File: config.mk
export PLATFORM = ihp-sg13g2
export DESIGN_NAME = ifetch_stage
export DESIGN_NICKNAME = d
export VERILOG_FILES = /design/src/rtl/ifetch_stage.sv
export SDC_FILE = /design/constraint.sdc
export NUM_CORES = 1
export LEC_CHECK = 0
export ABC_AREA = 1
export BUFFER_PORTS_ARGS = -buffer_cell sg13g2_buf_4
export CAP_MARGIN = 10
export CORE_UTILIZATION = 25
export DETAILED_ROUTE_END_ITERATION = 10
export PLACE_DENSITY = 0.38
export SLEW_MARGIN = 10
export SYNTH_ARGS = -nofsm -noshare
export SYNTH_HDL_FRONTEND = slang
export SYNTH_SLANG_ARGS = --single-unit
File: constraint.sdc
create_clock -name clk -period 2.9 [get_ports clk]
set_input_delay 0.58 -clock clk [delete_from_list [all_inputs] [get_ports clk]]
set_output_delay 0.58 -clock clk [all_outputs]
set_load 0.05 [all_outputs]
File: src/rtl/ifetch_stage.sv
// Instruction fetch stage: single-outstanding imem read, small FIFO toward decode,
// flush on taken branch. A slot is reserved at launch so a response always fits.
module ifetch_stage #(
  parameter int DEPTH = 2
) (
  input  logic        clk,
  input  logic        rst,
  input  logic [31:0] pc_in,
  input  logic        br_taken,
  output logic        pc_advance,
  output logic        imem_req,
  output logic [31:0] imem_addr,
  input  logic        imem_ack,
  input  logic [31:0] imem_rdata,
  output logic        if_valid,
  output logic [31:0] if_instr,
  output logic [31:0] if_pc,
  input  logic        id_ready
);

  localparam int PW = (DEPTH > 1) ? $clog2(DEPTH) : 1;
  localparam logic [PW:0] DEPTH_C = (PW+1)'(DEPTH);

  typedef enum logic [1:0] {
    IDLE  = 2'd0,
    BUSY  = 2'd1,
    DRAIN = 2'd2
  } state_t;

  state_t        state_r;
  logic [31:0]   mem_instr_r [DEPTH];
  logic [31:0]   mem_pc_r    [DEPTH];
  logic [PW-1:0] rd_ptr_r;
  logic [PW-1:0] wr_ptr_r;
  logic [PW:0]   count_r;
  logic [PW-1:0] rd_ptr_nxt_s;
  logic [PW:0]   count_nxt_s;
  logic          launch_s;
  logic          push_s;
  logic          pop_s;
  logic          bypass_s;

  // Launch/push/pop decisions and next FIFO read pointer and occupancy
  always_comb begin
    launch_s     = 1'b0;
    push_s       = 1'b0;
    pop_s        = 1'b0;
    rd_ptr_nxt_s = rd_ptr_r;
    count_nxt_s  = count_r;
    launch_s = (state_r == IDLE) && !br_taken && (count_r < DEPTH_C);
    push_s   = (state_r == BUSY) && imem_ack && !br_taken;
    pop_s    = if_valid && id_ready && !br_taken;
    if (br_taken) begin
      rd_ptr_nxt_s = '0;
      count_nxt_s  = '0;
    end else begin
      if (pop_s) begin
        rd_ptr_nxt_s = rd_ptr_r + PW'(1);
      end else begin
        rd_ptr_nxt_s = rd_ptr_r;
      end
      if (push_s && !pop_s) begin
        count_nxt_s = count_r + (PW+1)'(1);
      end else if (pop_s && !push_s) begin
        count_nxt_s = count_r - (PW+1)'(1);
      end else begin
        count_nxt_s = count_r;
      end
    end
    // The incoming response becomes the head directly when it lands on the read slot.
    bypass_s = push_s && (wr_ptr_r == rd_ptr_nxt_s);
  end

  assign pc_advance = launch_s;

  // Request FSM: holds imem_req/imem_addr until the matching ack
  always_ff @(posedge clk or negedge rst) begin
    if (!rst) begin
      state_r   <= IDLE;
      imem_req  <= 1'b0;
      imem_addr <= 32'd0;
    end else begin
      case (state_r)
        IDLE: begin
          if (launch_s) begin
            imem_addr <= pc_in;
            imem_req  <= 1'b1;
            state_r   <= BUSY;
          end else begin
            state_r   <= IDLE;
          end
        end
        BUSY: begin
          if (imem_ack) begin
            imem_req <= 1'b0;
            state_r  <= IDLE;
          end else if (br_taken) begin
            state_r  <= DRAIN;
          end else begin
            state_r  <= BUSY;
          end
        end
        DRAIN: begin
          if (imem_ack) begin
            imem_req <= 1'b0;
            state_r  <= IDLE;
          end else begin
            state_r  <= DRAIN;
          end
        end
        default: begin
          imem_req <= 1'b0;
          state_r  <= IDLE;
        end
      endcase
    end
  end

  // FIFO storage, pointers and registered head outputs
  always_ff @(posedge clk or negedge rst) begin
    if (!rst) begin
      for (int i = 0; i < DEPTH; i++) begin
        mem_instr_r[i] <= 32'd0;
        mem_pc_r[i]    <= 32'd0;
      end
      rd_ptr_r <= '0;
      wr_ptr_r <= '0;
      count_r  <= '0;
      if_valid <= 1'b0;
      if_instr <= 32'd0;
      if_pc    <= 32'd0;
    end else begin
      if (push_s) begin
        mem_instr_r[wr_ptr_r] <= imem_rdata;
        mem_pc_r[wr_ptr_r]    <= imem_addr;
      end else begin
        mem_instr_r[wr_ptr_r] <= mem_instr_r[wr_ptr_r];
      end
      if (br_taken) begin
        wr_ptr_r <= '0;
      end else if (push_s) begin
        wr_ptr_r <= wr_ptr_r + PW'(1);
      end else begin
        wr_ptr_r <= wr_ptr_r;
      end
      rd_ptr_r <= rd_ptr_nxt_s;
      count_r  <= count_nxt_s;
      if_valid <= (count_nxt_s != '0);
      if (bypass_s) begin
        if_instr <= imem_rdata;
        if_pc    <= imem_addr;
      end else begin
        if_instr <= mem_instr_r[rd_ptr_nxt_s];
        if_pc    <= mem_pc_r[rd_ptr_nxt_s];
      end
    end
  end

endmodule

==> reports/metrics.cfg, run 1 <==
[grt]
globalRoute.totalOverflow = 0
grt_pass1_wl_mm = 63.1
track_usage = 0.0564
grt_pass1_vias = 8881
grt_max_degree = 9
antenna_found_initial = 0

[timing]
max_slew.worst_pin.slew_ps = 316
slew_headroom = 0.874
hold_viol_final = 0
fmaxAchievable_mhz = 573
drv_slew = 0
clock_skew_ps = 6.10
finalWorstSetupSlack_ps = 1160
whs_ps = 286
final.setup.tns_ps = 0
period_needed_ps = 1740
fanout_violations = 0
rsz0062_at_grt = no
timing.final.crit_share = 0.602
setup_violations = 0

[placed_design]
port_buffers = 167
gp_congestion = 0.502
place_hpwl_mm = 31.4
place_inst = 1366
place_ws_ps = 806

[synth]
syn_nets = 1188
synth_warnings = 1
synth.cell_area_um2 = 18900
syn_area_per_cell_um2 = 16.9
synth.distinct_cells = 19
yosysSeqAreaShare = 0.601
ys_ff_latch = 232
synthCells = 1119

[clock_network]
clock_latency_ps = 310
h-tree-depth = 3
post_cts.repair.setup_buffers = 0
cts_tree = done
cts_sinks = 232
numCtsBuffers = 38
clkTransAtPathRegs_ps = 30
cts_hold_buf = 0
cts_resized = 0
cts_buffer_depth = 3
cts_root_buf = buf_8

[floorplanning]
ios = 168
die_h_um = 310
tap-cell-count = 0
coreArea_um2 = 74700
start_util = 0.253
die-area_um2 = 96100
die_x_um = 310
num_rows = 72

[worst_setup_path]
criticalPathCategory = input pin to output pin
crit_path_start_kind = input pin
arrival_ps = 1160
worst_ep_required_time_ps = 2320
critical_path_buf_inv_count = 3
path_max_fanout = 6
path_cells = buf_4, nor2_1, nand2_1, inv_1, buf_4
r2r-start = if_valid
crit_top_cell = buf_4
end_kind = output pin
slowest_stage = nand2_1
critical_path.top_delay_family = buffers and inverters
critPathMaxStageDelay_ps = 230
startpoint = br_taken

[route]
dr_wl_metal3_mm = 19.7
vias = 7962
drt-pass1-iter-count = 4
drt_iter0_drc = 206
dr.max_layer_used = Metal4
dr_wl_metal4_um = 59
via_per_inst = 5.66
route.layer.metal2.wl_mm = 21.2
drc_errors = 0
wl_per_cell_um = 29.1
wl_mm = 40.9
antenna_left = 0

[final_layout]
nNetsFinal = 1475
diodes = 0
final_layout_size_suffix_gt1_frac = 0.178
instances_no_fill = 1407
syn_to_final_growth_pct = 21.2

[job]
cap_violations = 0

[pwr]
total_power_mw = 12.5
ir_drop_uv = 7700
power_density_nw_per_um2 = 547
leakagePower_nw = 3370

[hold_path]
hold_class = register to register
hp-start = mem_pc_r[29]

[status]
status = finished clean

[final timing paths]
check	cells after the start	slack, ps	endpoint
min in group asynchronous	2	640	mem_pc_r[24]
worst max register to register	11	1280	if_instr[22]
worst max-delay path	5	1160	pc_advance
worst min register to register	2	290	mem_pc_r[29]
max in group asynchronous	4	1530	if_pc[19]
worst min-delay path	2	290	mem_pc_r[29]
[worst register-to-register path: cells and delay by family (launching register included)]
family / cells / stage delay [ps]
DFF: 1 / 220
buffers and inverters: 4 / 600
AOI/OAI and AO/OA: 2 / 190
and+or+nand+nor: 5 / 490
[power by group]
| group | switching, mW | internal, mW | total (mW) |
|---|---|---|---|
| clock network | 0.997 | 1.83 | 2.83 |
| logic | 2.01 | 1.14 | 3.15 |
| registers | 0.429 | 6.12 | 6.55 |
| total | 3.44 | 9.08 | 12.5 |
[cell type report]
class                      count  area [um^2]
timing repair buffer         317         3540
inverter                     140          767
clock buffer                  41         1660
multi-input combinational    677         5580
sequential                   232        11400
fill                        5013        51800
[through the flow]
stage          utilization  area, um^2
6_report             0.307       22900
5_1_grt              0.307       22900
4_1_cts              0.307       22900
3_5_place_dp         0.284       21300
3_3_place_gp         0.284       21300
2_1_floorplan            -       18900
[layer usage]
layer,track usage,vias up
Metal1,-,4306
Metal2,0.128,3644
Metal3,0.0999,12
Metal4,0,0
Metal5,0,-
[sequential cells by signal, summed over array words and instances, names as in the netlist]
signal       flops
state_r          2
if_valid         1
mem_instr_r     64
if_pc           32
rd_ptr_r         1
if_instr        32
mem_pc_r        64
imem_req         1
wr_ptr_r         1
count_r          2
imem_addr       32
[logic make-up after synthesis]
logic type	count (synthesis)	synth area share
flip-flops	232	0.601
buffers and inverters	210	0.104
AND/OR/NAND/NOR	448	0.185
AO/OA/AOI/OAI	229	0.110
[synthesized netlist by cell type]
cell | count | area share
inv_2 | 3 | 0.0012
o21ai_1 | 194 | 0.093
nand2_1 | 310 | 0.12
nand4_1 | 1 | 0.00058
inv_1 | 137 | 0.039
nor2_1 | 36 | 0.014
buf_8 | 15 | 0.019
nand2_2 | 27 | 0.016
buf_4 | 30 | 0.023
dfrbpq_1 | 232 | 0.60
a21oi_1 | 33 | 0.016
buf_16 | 5 | 0.012
nor3_2 | 1 | 0.00086
buf_1 | 3 | 0.0012
nor3_1 | 1 | 0.00048
nand3_1 | 71 | 0.034
nand2b_1 | 1 | 0.00048
buf_2 | 17 | 0.0082
a21oi_2 | 2 | 0.0015
[placed cells by master, fill, tap and decap left out, drive strengths merged]
master and instances:
a21oi 35, buf 358, dfrbpq 232, inv 140
nand2 337, nand2b 1, nand3 71, nand4 1
nor2 36, nor3 2, o21ai 194
(Power assumes the default switching activity.)
==> run 2, diff against run 1 <==
==> constraint.sdc (replaced) <==
create_clock -name clk -period 1.7 [get_ports clk]
set_input_delay 0.34 -clock clk [delete_from_list [all_inputs] [get_ports clk]]
set_output_delay 0.34 -clock clk [all_outputs]
set_load 0.05 [all_outputs]
==> run 2 against run 1 <==
Effect of this change: sequential share of layout area is 0.77 points lower; combinational power is 72% higher; final area is 1.6% higher; worst setup slack worse by 820 ps; first-iteration DRC count is 14% higher; sequential power is 71% higher; hold slack worse by 67 ps; count of clock-buffer cells in the layout stayed put; sequential cell count stayed put; critical path type is now register to register; largest cell class unchanged.
==> reports/metrics.cfg, run 2 (synthesis results as in run 1) <==
[status]
status = finished clean

[timing]
final.setup.tns_ps = 0  ; unchanged
hold_viol_final = 0  ; unchanged
clock_skew_ps = 10.8  ; +4.67 ps
timing.final.crit_share = 0.803
period_needed_ps = 1360
fmaxAchievable_mhz = 733
slew_headroom = 0.900  ; +0.0259
max_slew.worst_pin.slew_ps = 251  ; -64.9 ps
rsz0062_at_grt = no
drv_slew = 0  ; unchanged
fanout_violations = 0  ; unchanged
setup_violations = 0  ; unchanged

[final_layout]
nNetsFinal = 1493  ; +1.2%
multiInputGateArea_um2 = 5580  ; unchanged
final_layout_size_suffix_gt1_frac = 0.207  ; +0.0286
syn_to_final_growth_pct = 23.1
most-common-layout-cells = nand2_1 (310), dfrbpq_1 (232), o21ai_1 (194), buf_4 (180), inv_1 (137)
diodes = 0  ; unchanged
seq_area_um2 = 11400  ; unchanged
nFillCells = 4997  ; -0.32%
stdcell_area_um2 = 23300  ; +1.6%
final_common_cell = nand2_1
reg_top3 = mem_instr_r: 64 flops, mem_pc_r: 64 flops

[route]
dr_wl_metal3_mm = 20.0  ; +1.6%
dr_wl_metal4_um = 191  ; +220%
route.layer.metal2.wl_mm = 20.0  ; -5.6%
via_per_inst = 5.58  ; -1.4%
wl_mm = 40.2  ; -1.8%
wl_per_cell_um = 28.2  ; -3.0%
drc_errors = 0  ; unchanged
drt-pass1-iter-count = 4  ; unchanged
vias = 7948  ; -0.18%
drt_iter0_drc = 235  ; +14%
antenna_left = 0  ; unchanged

[floorplanning]
tap-cell-count = 0  ; unchanged
die-area_um2 = 96100  ; unchanged
ios = 168  ; unchanged
coreArea_um2 = 74700  ; unchanged
die_h_um = 310  ; unchanged
num_rows = 72  ; unchanged
die_x_um = 310  ; unchanged
start_util = 0.253  ; unchanged

[hold_path]
holdPathStages = 3  ; +1
worstHoldEndpoint = if_instr[29]
hp-start = imem_rdata[29]
hold_class = input pin to register

[placed_design]
gp_congestion = 0.503  ; +0.14%
place_area_um2 = 21600  ; +1.7%
port_buffers = 167  ; unchanged
place_hpwl_mm = 30.8  ; -2.0%

[clock_network]
cts_sinks = 232  ; unchanged
cts_tree = done
h-tree-depth = 3  ; unchanged
cts_resized = 0  ; unchanged
cts_buffer_depth = 3  ; unchanged
post_cts.repair.setup_buffers = 0  ; unchanged
cts_hold_buf = 0  ; unchanged
clkTransAtPathRegs_ps = 30  ; about the same
cts_root_buf = buf_8
numCtsBuffers = 38  ; unchanged
clock_latency_ps = 300  ; about the same

[grt]
globalRoute.totalOverflow = 0  ; unchanged
antenna_found_initial = 0  ; unchanged
grt_pass1_wl_mm = 61.9  ; -1.9%
track_usage = 0.0550  ; -0.00139
grt_pass1_vias = 8900  ; +0.21%
grt_max_degree = 9  ; unchanged

[pwr]
power_density_nw_per_um2 = 918  ; +68%
ir_drop_uv = 15100  ; +96%
leakagePower_nw = 3350  ; -0.42%

[worst_setup_path]
worst_ep_required_time_ps = 1870  ; -450 ps
arrival_ps = 1540  ; +380 ps
critPathMaxStageDelay_ps = 230  ; about the same
criticalPathCategory = register to register
crit_path_start_kind = register
slowest_stage = dfrbpq_1
r2r_cells = 9  ; -2
end_kind = register
r2r-start = if_valid
path_cells = nand2_2, a21oi_2, nand2_2, buf_8, buf_2, buf_1, o21ai_1, nand2_1, nand2_1
reg2reg_slack_ps = 340  ; -940 ps
path_max_fanout = 8  ; +2
reg2reg_to = if_instr[14]

[job]
cap_violations = 0  ; unchanged

[run 2: cell types whose count changed in the layout (fill, tap and decap cells not counted), sizes merged]
cell  delta
buf     +18
[run 2: worst max-delay path by stage]
stage / cells after the start / slack [ps] / to / from
after CTS: 4 / 290 / pc_advance / state_r[1]
after floorplan: 5 / 470 / pc_advance / br_taken
final: 9 / 340 / if_instr[14] / if_valid
after global placement: 10 / 210 / if_instr[14] / id_ready
after detailed placement: 10 / 180 / if_instr[15] / id_ready
after global routing: 9 / 200 / if_instr[15] / if_valid
[run 2: worst max-delay path: cells and delay by family (launching register included)]
kind	cells	cell delay, ps
DFF	1	230
buffers and inverters	3	400
AOI/OAI and AO/OA	2	250
and+or+nand+nor	4	370
[run 2: cell type report]
cell class	instances	area share
Sequential cell	232	0.488
Multi-Input combinational cell	677	0.240
Inverter	140	0.0330
Clock buffer	41	0.0715
Timing Repair Buffer	335	0.167
[run 2: routing by layer]
layer,share of wire,GRT usage,up-vias
Metal1,-,-,4330
Metal2,0.50,0.122,3583
Metal3,0.50,0.0999,33
Metal4,0.0048,0,2
Metal5,0.00010,0,-
[run 2: through the flow]
stage                     cells  hold slack (ps)  power (mW)  setup slack [ps]  utilization
final                      1425              219        21.4               335        0.312
after global routing       1425              174        22.4               200        0.312
after floorplan            1119              267        14.6               469            -
after detailed placement   1384              281        16.8               178        0.289
after CTS                  1425              175        21.6               292        0.312
after global placement     1384              278        16.8               209        0.289
[run 2: power breakdown]
group	internal [mW]	total [mW]	switching [mW]
logic	2.00	5.42	3.42
clock network	3.12	4.79	1.67
registers	10.4	11.2	0.725
total	15.6	21.4	5.82
==> run 3, diff against run 2 <==
--- a/config.mk
+++ b/config.mk
@@ -5,12 +5,12 @@
 export SDC_FILE = /design/constraint.sdc
 export NUM_CORES = 1
 export LEC_CHECK = 0
-export ABC_AREA = 1
+export ABC_AREA = 0
 export BUFFER_PORTS_ARGS = -buffer_cell sg13g2_buf_4
 export CAP_MARGIN = 10
 export CORE_UTILIZATION = 25
 export DETAILED_ROUTE_END_ITERATION = 10
-export PLACE_DENSITY = 0.38
+export PLACE_DENSITY = 0.37
 export SLEW_MARGIN = 10
 export SYNTH_ARGS = -nofsm -noshare
 export SYNTH_HDL_FRONTEND = slang
==> constraint.sdc (replaced) <==
create_clock -name clk -period 1.4 [get_ports clk]
set_input_delay 0.28 -clock clk [delete_from_list [all_inputs] [get_ports clk]]
set_output_delay 0.28 -clock clk [all_outputs]
set_load 0.05 [all_outputs]
==> run 3 against run 2 <==
Effect of this change: synthesized cell count is 21% lower; hold slack worse by 64 ps; critical endpoint is now mem_instr_r[47]; sequential power is 16% higher; non-clock buffer count is 1 higher.
==> reports/metrics.cfg, run 3 <==
[route]
drc_errors = 0  ; unchanged
wl_mm = 42.5  ; +5.7%
via_per_inst = 6.14  ; +10%
vias = 7296  ; -8.2%
dr_wl_metal3_mm = 20.6  ; +3.2%
drt_iter0_drc = 206  ; -12%
dr_wl_metal4_um = 82  ; -57%
route.layer.metal2.wl_mm = 21.7  ; +8.5%
antenna_left = 0  ; unchanged
wl_per_cell_um = 35.7  ; +27%
drt-pass1-iter-count = 4  ; unchanged

[worst_setup_path]
crit_path_start_kind = register
end_kind = register
arrival_ps = 1420  ; -120 ps
criticalPathCategory = register to register
worst_ep_required_time_ps = 1540  ; -330 ps
path_max_fanout = 8  ; unchanged

[final_layout]
final_common_cell = dfrbpq_1
stdcell_area_um2 = 25200  ; +8.1%
most-common-layout-cells = dfrbpq_1 (231), mux2_1 (227), buf_4 (185), o21ai_1 (67), nand2b_1 (66)
nFillCells = 5074  ; +1.5%
diodes = 0  ; unchanged
nNetsFinal = 1256  ; -16%
reg_top3 = mem_instr_r: 64 flops, mem_pc_r: 64 flops
syn_to_final_growth_pct = 25.7
final_layout_size_suffix_gt1_frac = 0.269  ; +0.0615

[clock_network]
cts_sinks = 232  ; unchanged
clock_latency_ps = 260  ; -40 ps
cts_buffer_depth = 3  ; unchanged
cts_tree = done
cts_root_buf = buf_16
clkTransAtPathRegs_ps = 20  ; about the same
h-tree-depth = 3  ; unchanged
numCtsBuffers = 38  ; unchanged

[synth]
synth.distinct_cells = 27  ; +8
synth.cell_area_um2 = 20000  ; +5.9%
syn_nets = 955  ; -20%
syn_area_per_cell_um2 = 22.6  ; +34%
netlist_top_cells_area = dfrbpq_1 (57%), mux2_1 (21%), a22oi_1 (3.5%)
yosysSeqAreaShare = 0.568  ; -0.0333
ys_ff_latch = 232  ; unchanged
synth_warnings = 1  ; unchanged
yosysMostFrequentCell = dfrbpq_1
synth_top_cell_by_area = dfrbpq_1
ys.flop_type = dfrbpq_1
synth_top_area_frac = 0.568  ; -0.0333
synthCells = 886  ; -21%
synth_common_cells = dfrbpq_1 (232), mux2_1 (227), o21ai_1 (67)

[placed_design]
place_hpwl_mm = 32.0  ; +4.1%
port_buffers = 167  ; unchanged
place_area_um2 = 23200  ; +7.5%
gp_congestion = 0.511  ; +1.5%

[timing]
timing.final.crit_share = 0.913  ; +0.111
whs_ps = 154  ; -64.3 ps
fanout_violations = 0  ; unchanged
fmaxAchievable_mhz = 782  ; +6.7%
drv_slew = 0  ; unchanged
slew_headroom = 0.901  ; +0.00127
hold_viol_final = 0  ; unchanged
setup_violations = 0  ; unchanged
period_needed_ps = 1280  ; -85.9 ps
max_slew.worst_pin.slew_ps = 248  ; -3.18 ps
clock_skew_ps = 5.77  ; -5.00 ps
final.setup.tns_ps = 0  ; unchanged

[pwr]
power_density_nw_per_um2 = 1020  ; +11%
leakagePower_nw = 3570  ; +6.6%
total_power_mw = 25.7  ; +20%
ir_drop_uv = 10700  ; -29%

[grt]
grt_use_metal3 = 0.0987  ; -0.00119
antenna_found_initial = 0  ; unchanged
busiest_layer = Metal2
track_usage = 0.0555  ; +0.000490
grt_use_metal4 = 0  ; unchanged
grt_pass1_wl_mm = 63.8  ; +3.0%
globalRoute.totalOverflow = 0  ; unchanged
use_metal2 = 0.125  ; +0.00355
grt_pass1_vias = 8366  ; -6.0%
grt_max_degree = 9  ; unchanged

[floorplanning]
die-area_um2 = 101000  ; +5.2%
coreArea_um2 = 79100  ; +5.8%
ios = 168  ; unchanged
die_h_um = 318  ; +2.6%
tap-cell-count = 0  ; unchanged
num_rows = 74  ; +2.8%
start_util = 0.253  ; about the same
die_x_um = 318  ; +2.6%

[job]
cap_violations = 0  ; unchanged

[hold_path]
hold_class = input pin to register

[status]
status = finished clean

[run 3: changes by cell type after synthesis, moves of 7 or more]
cell	previous run	this run
nand2b_1	1	66
inv_1	137	2
buf_4	30	15
o21ai_1	194	67
nand2_1	310	65
a21oi_1	33	65
buf_1	3	12
mux2_1	0	227
nand3_1	71	0
nand2_2	27	2
buf_8	15	22
nor2_1	36	6
a22oi_1	0	64
[run 3: through the flow]
step	std cells	setup WS, ps	utilization
after floorplan	886	223	-
after global placement	1143	-31.8	0.294
after detailed placement	1143	-40.7	0.294
after CTS	1185	8.87	0.318
after global routing	1188	-0.858	0.318
final	1188	121	0.318
[run 3: worst max-delay path: stages, from the launching register on]
cell	delay, ps
dfrbpq_2	220
nand2_2	80
nor3_2	140
buf_8	120
nor2b_2	150
buf_8	120
buf_2	140
mux2_1	180
[run 3: kinds of logic after synthesis]
family                    Yosys count  share of synthesized area
xor gates and xnor gates            4                    0.00290
DFF                               232                      0.568
AOI/OAI and AO/OA                 198                     0.0959
muxes                             227                      0.206
and+or+nand+nor                   147                     0.0612
buffers and inverters              78                     0.0665
[run 3: report_power, final]
group	total, mW	switching (mW)	internal (mW)
Sequential	13.0	0.980	12.0
Clock	6.36	2.10	4.26
Combinational	6.37	3.31	3.06
[run 3: final cells by class]
type,instances,area (um^2),area share
clock buffer,41,1860,0.0739
timing repair buffer,336,4580,0.182
inverter,3,18.1,0.000721
multi-input combinational,576,7330,0.291
sequential,232,11400,0.452
[run 3: per-layer routing]
layer | up-vias | share of wire
Metal5 | - | 0.00078
Metal4 | 4 | 0.0019
Metal3 | 30 | 0.49
Metal2 | 3299 | 0.51
Metal1 | 3963 | -
[run 3: path summary, 6_finish.rpt]
kind | start | to | slack (ps) | cells after the start
hold / removal | imem_ack | state_r[1] | 150 | 2
max in group asynchronous | rst | mem_instr_r[25] | 640 | 3
setup / recovery | state_r[0] | mem_instr_r[47] | 120 | 7
setup reg to reg | state_r[0] | mem_instr_r[47] | 120 | 7
hold reg to reg | mem_pc_r[7] | mem_pc_r[7] | 310 | 1
min in group asynchronous | rst | imem_addr[25] | 360 | 2
[run 3: timing repair]
| item | in CTS | in global routing |
|---|---|---|
| setup endpoints to repair | 1 | 137 |
| resized for setup | 0 | 4 |
| pin swaps | 0 | 2 |
| setup buffers | 1 | 3 |
| hold buffers | 0 | 0 |
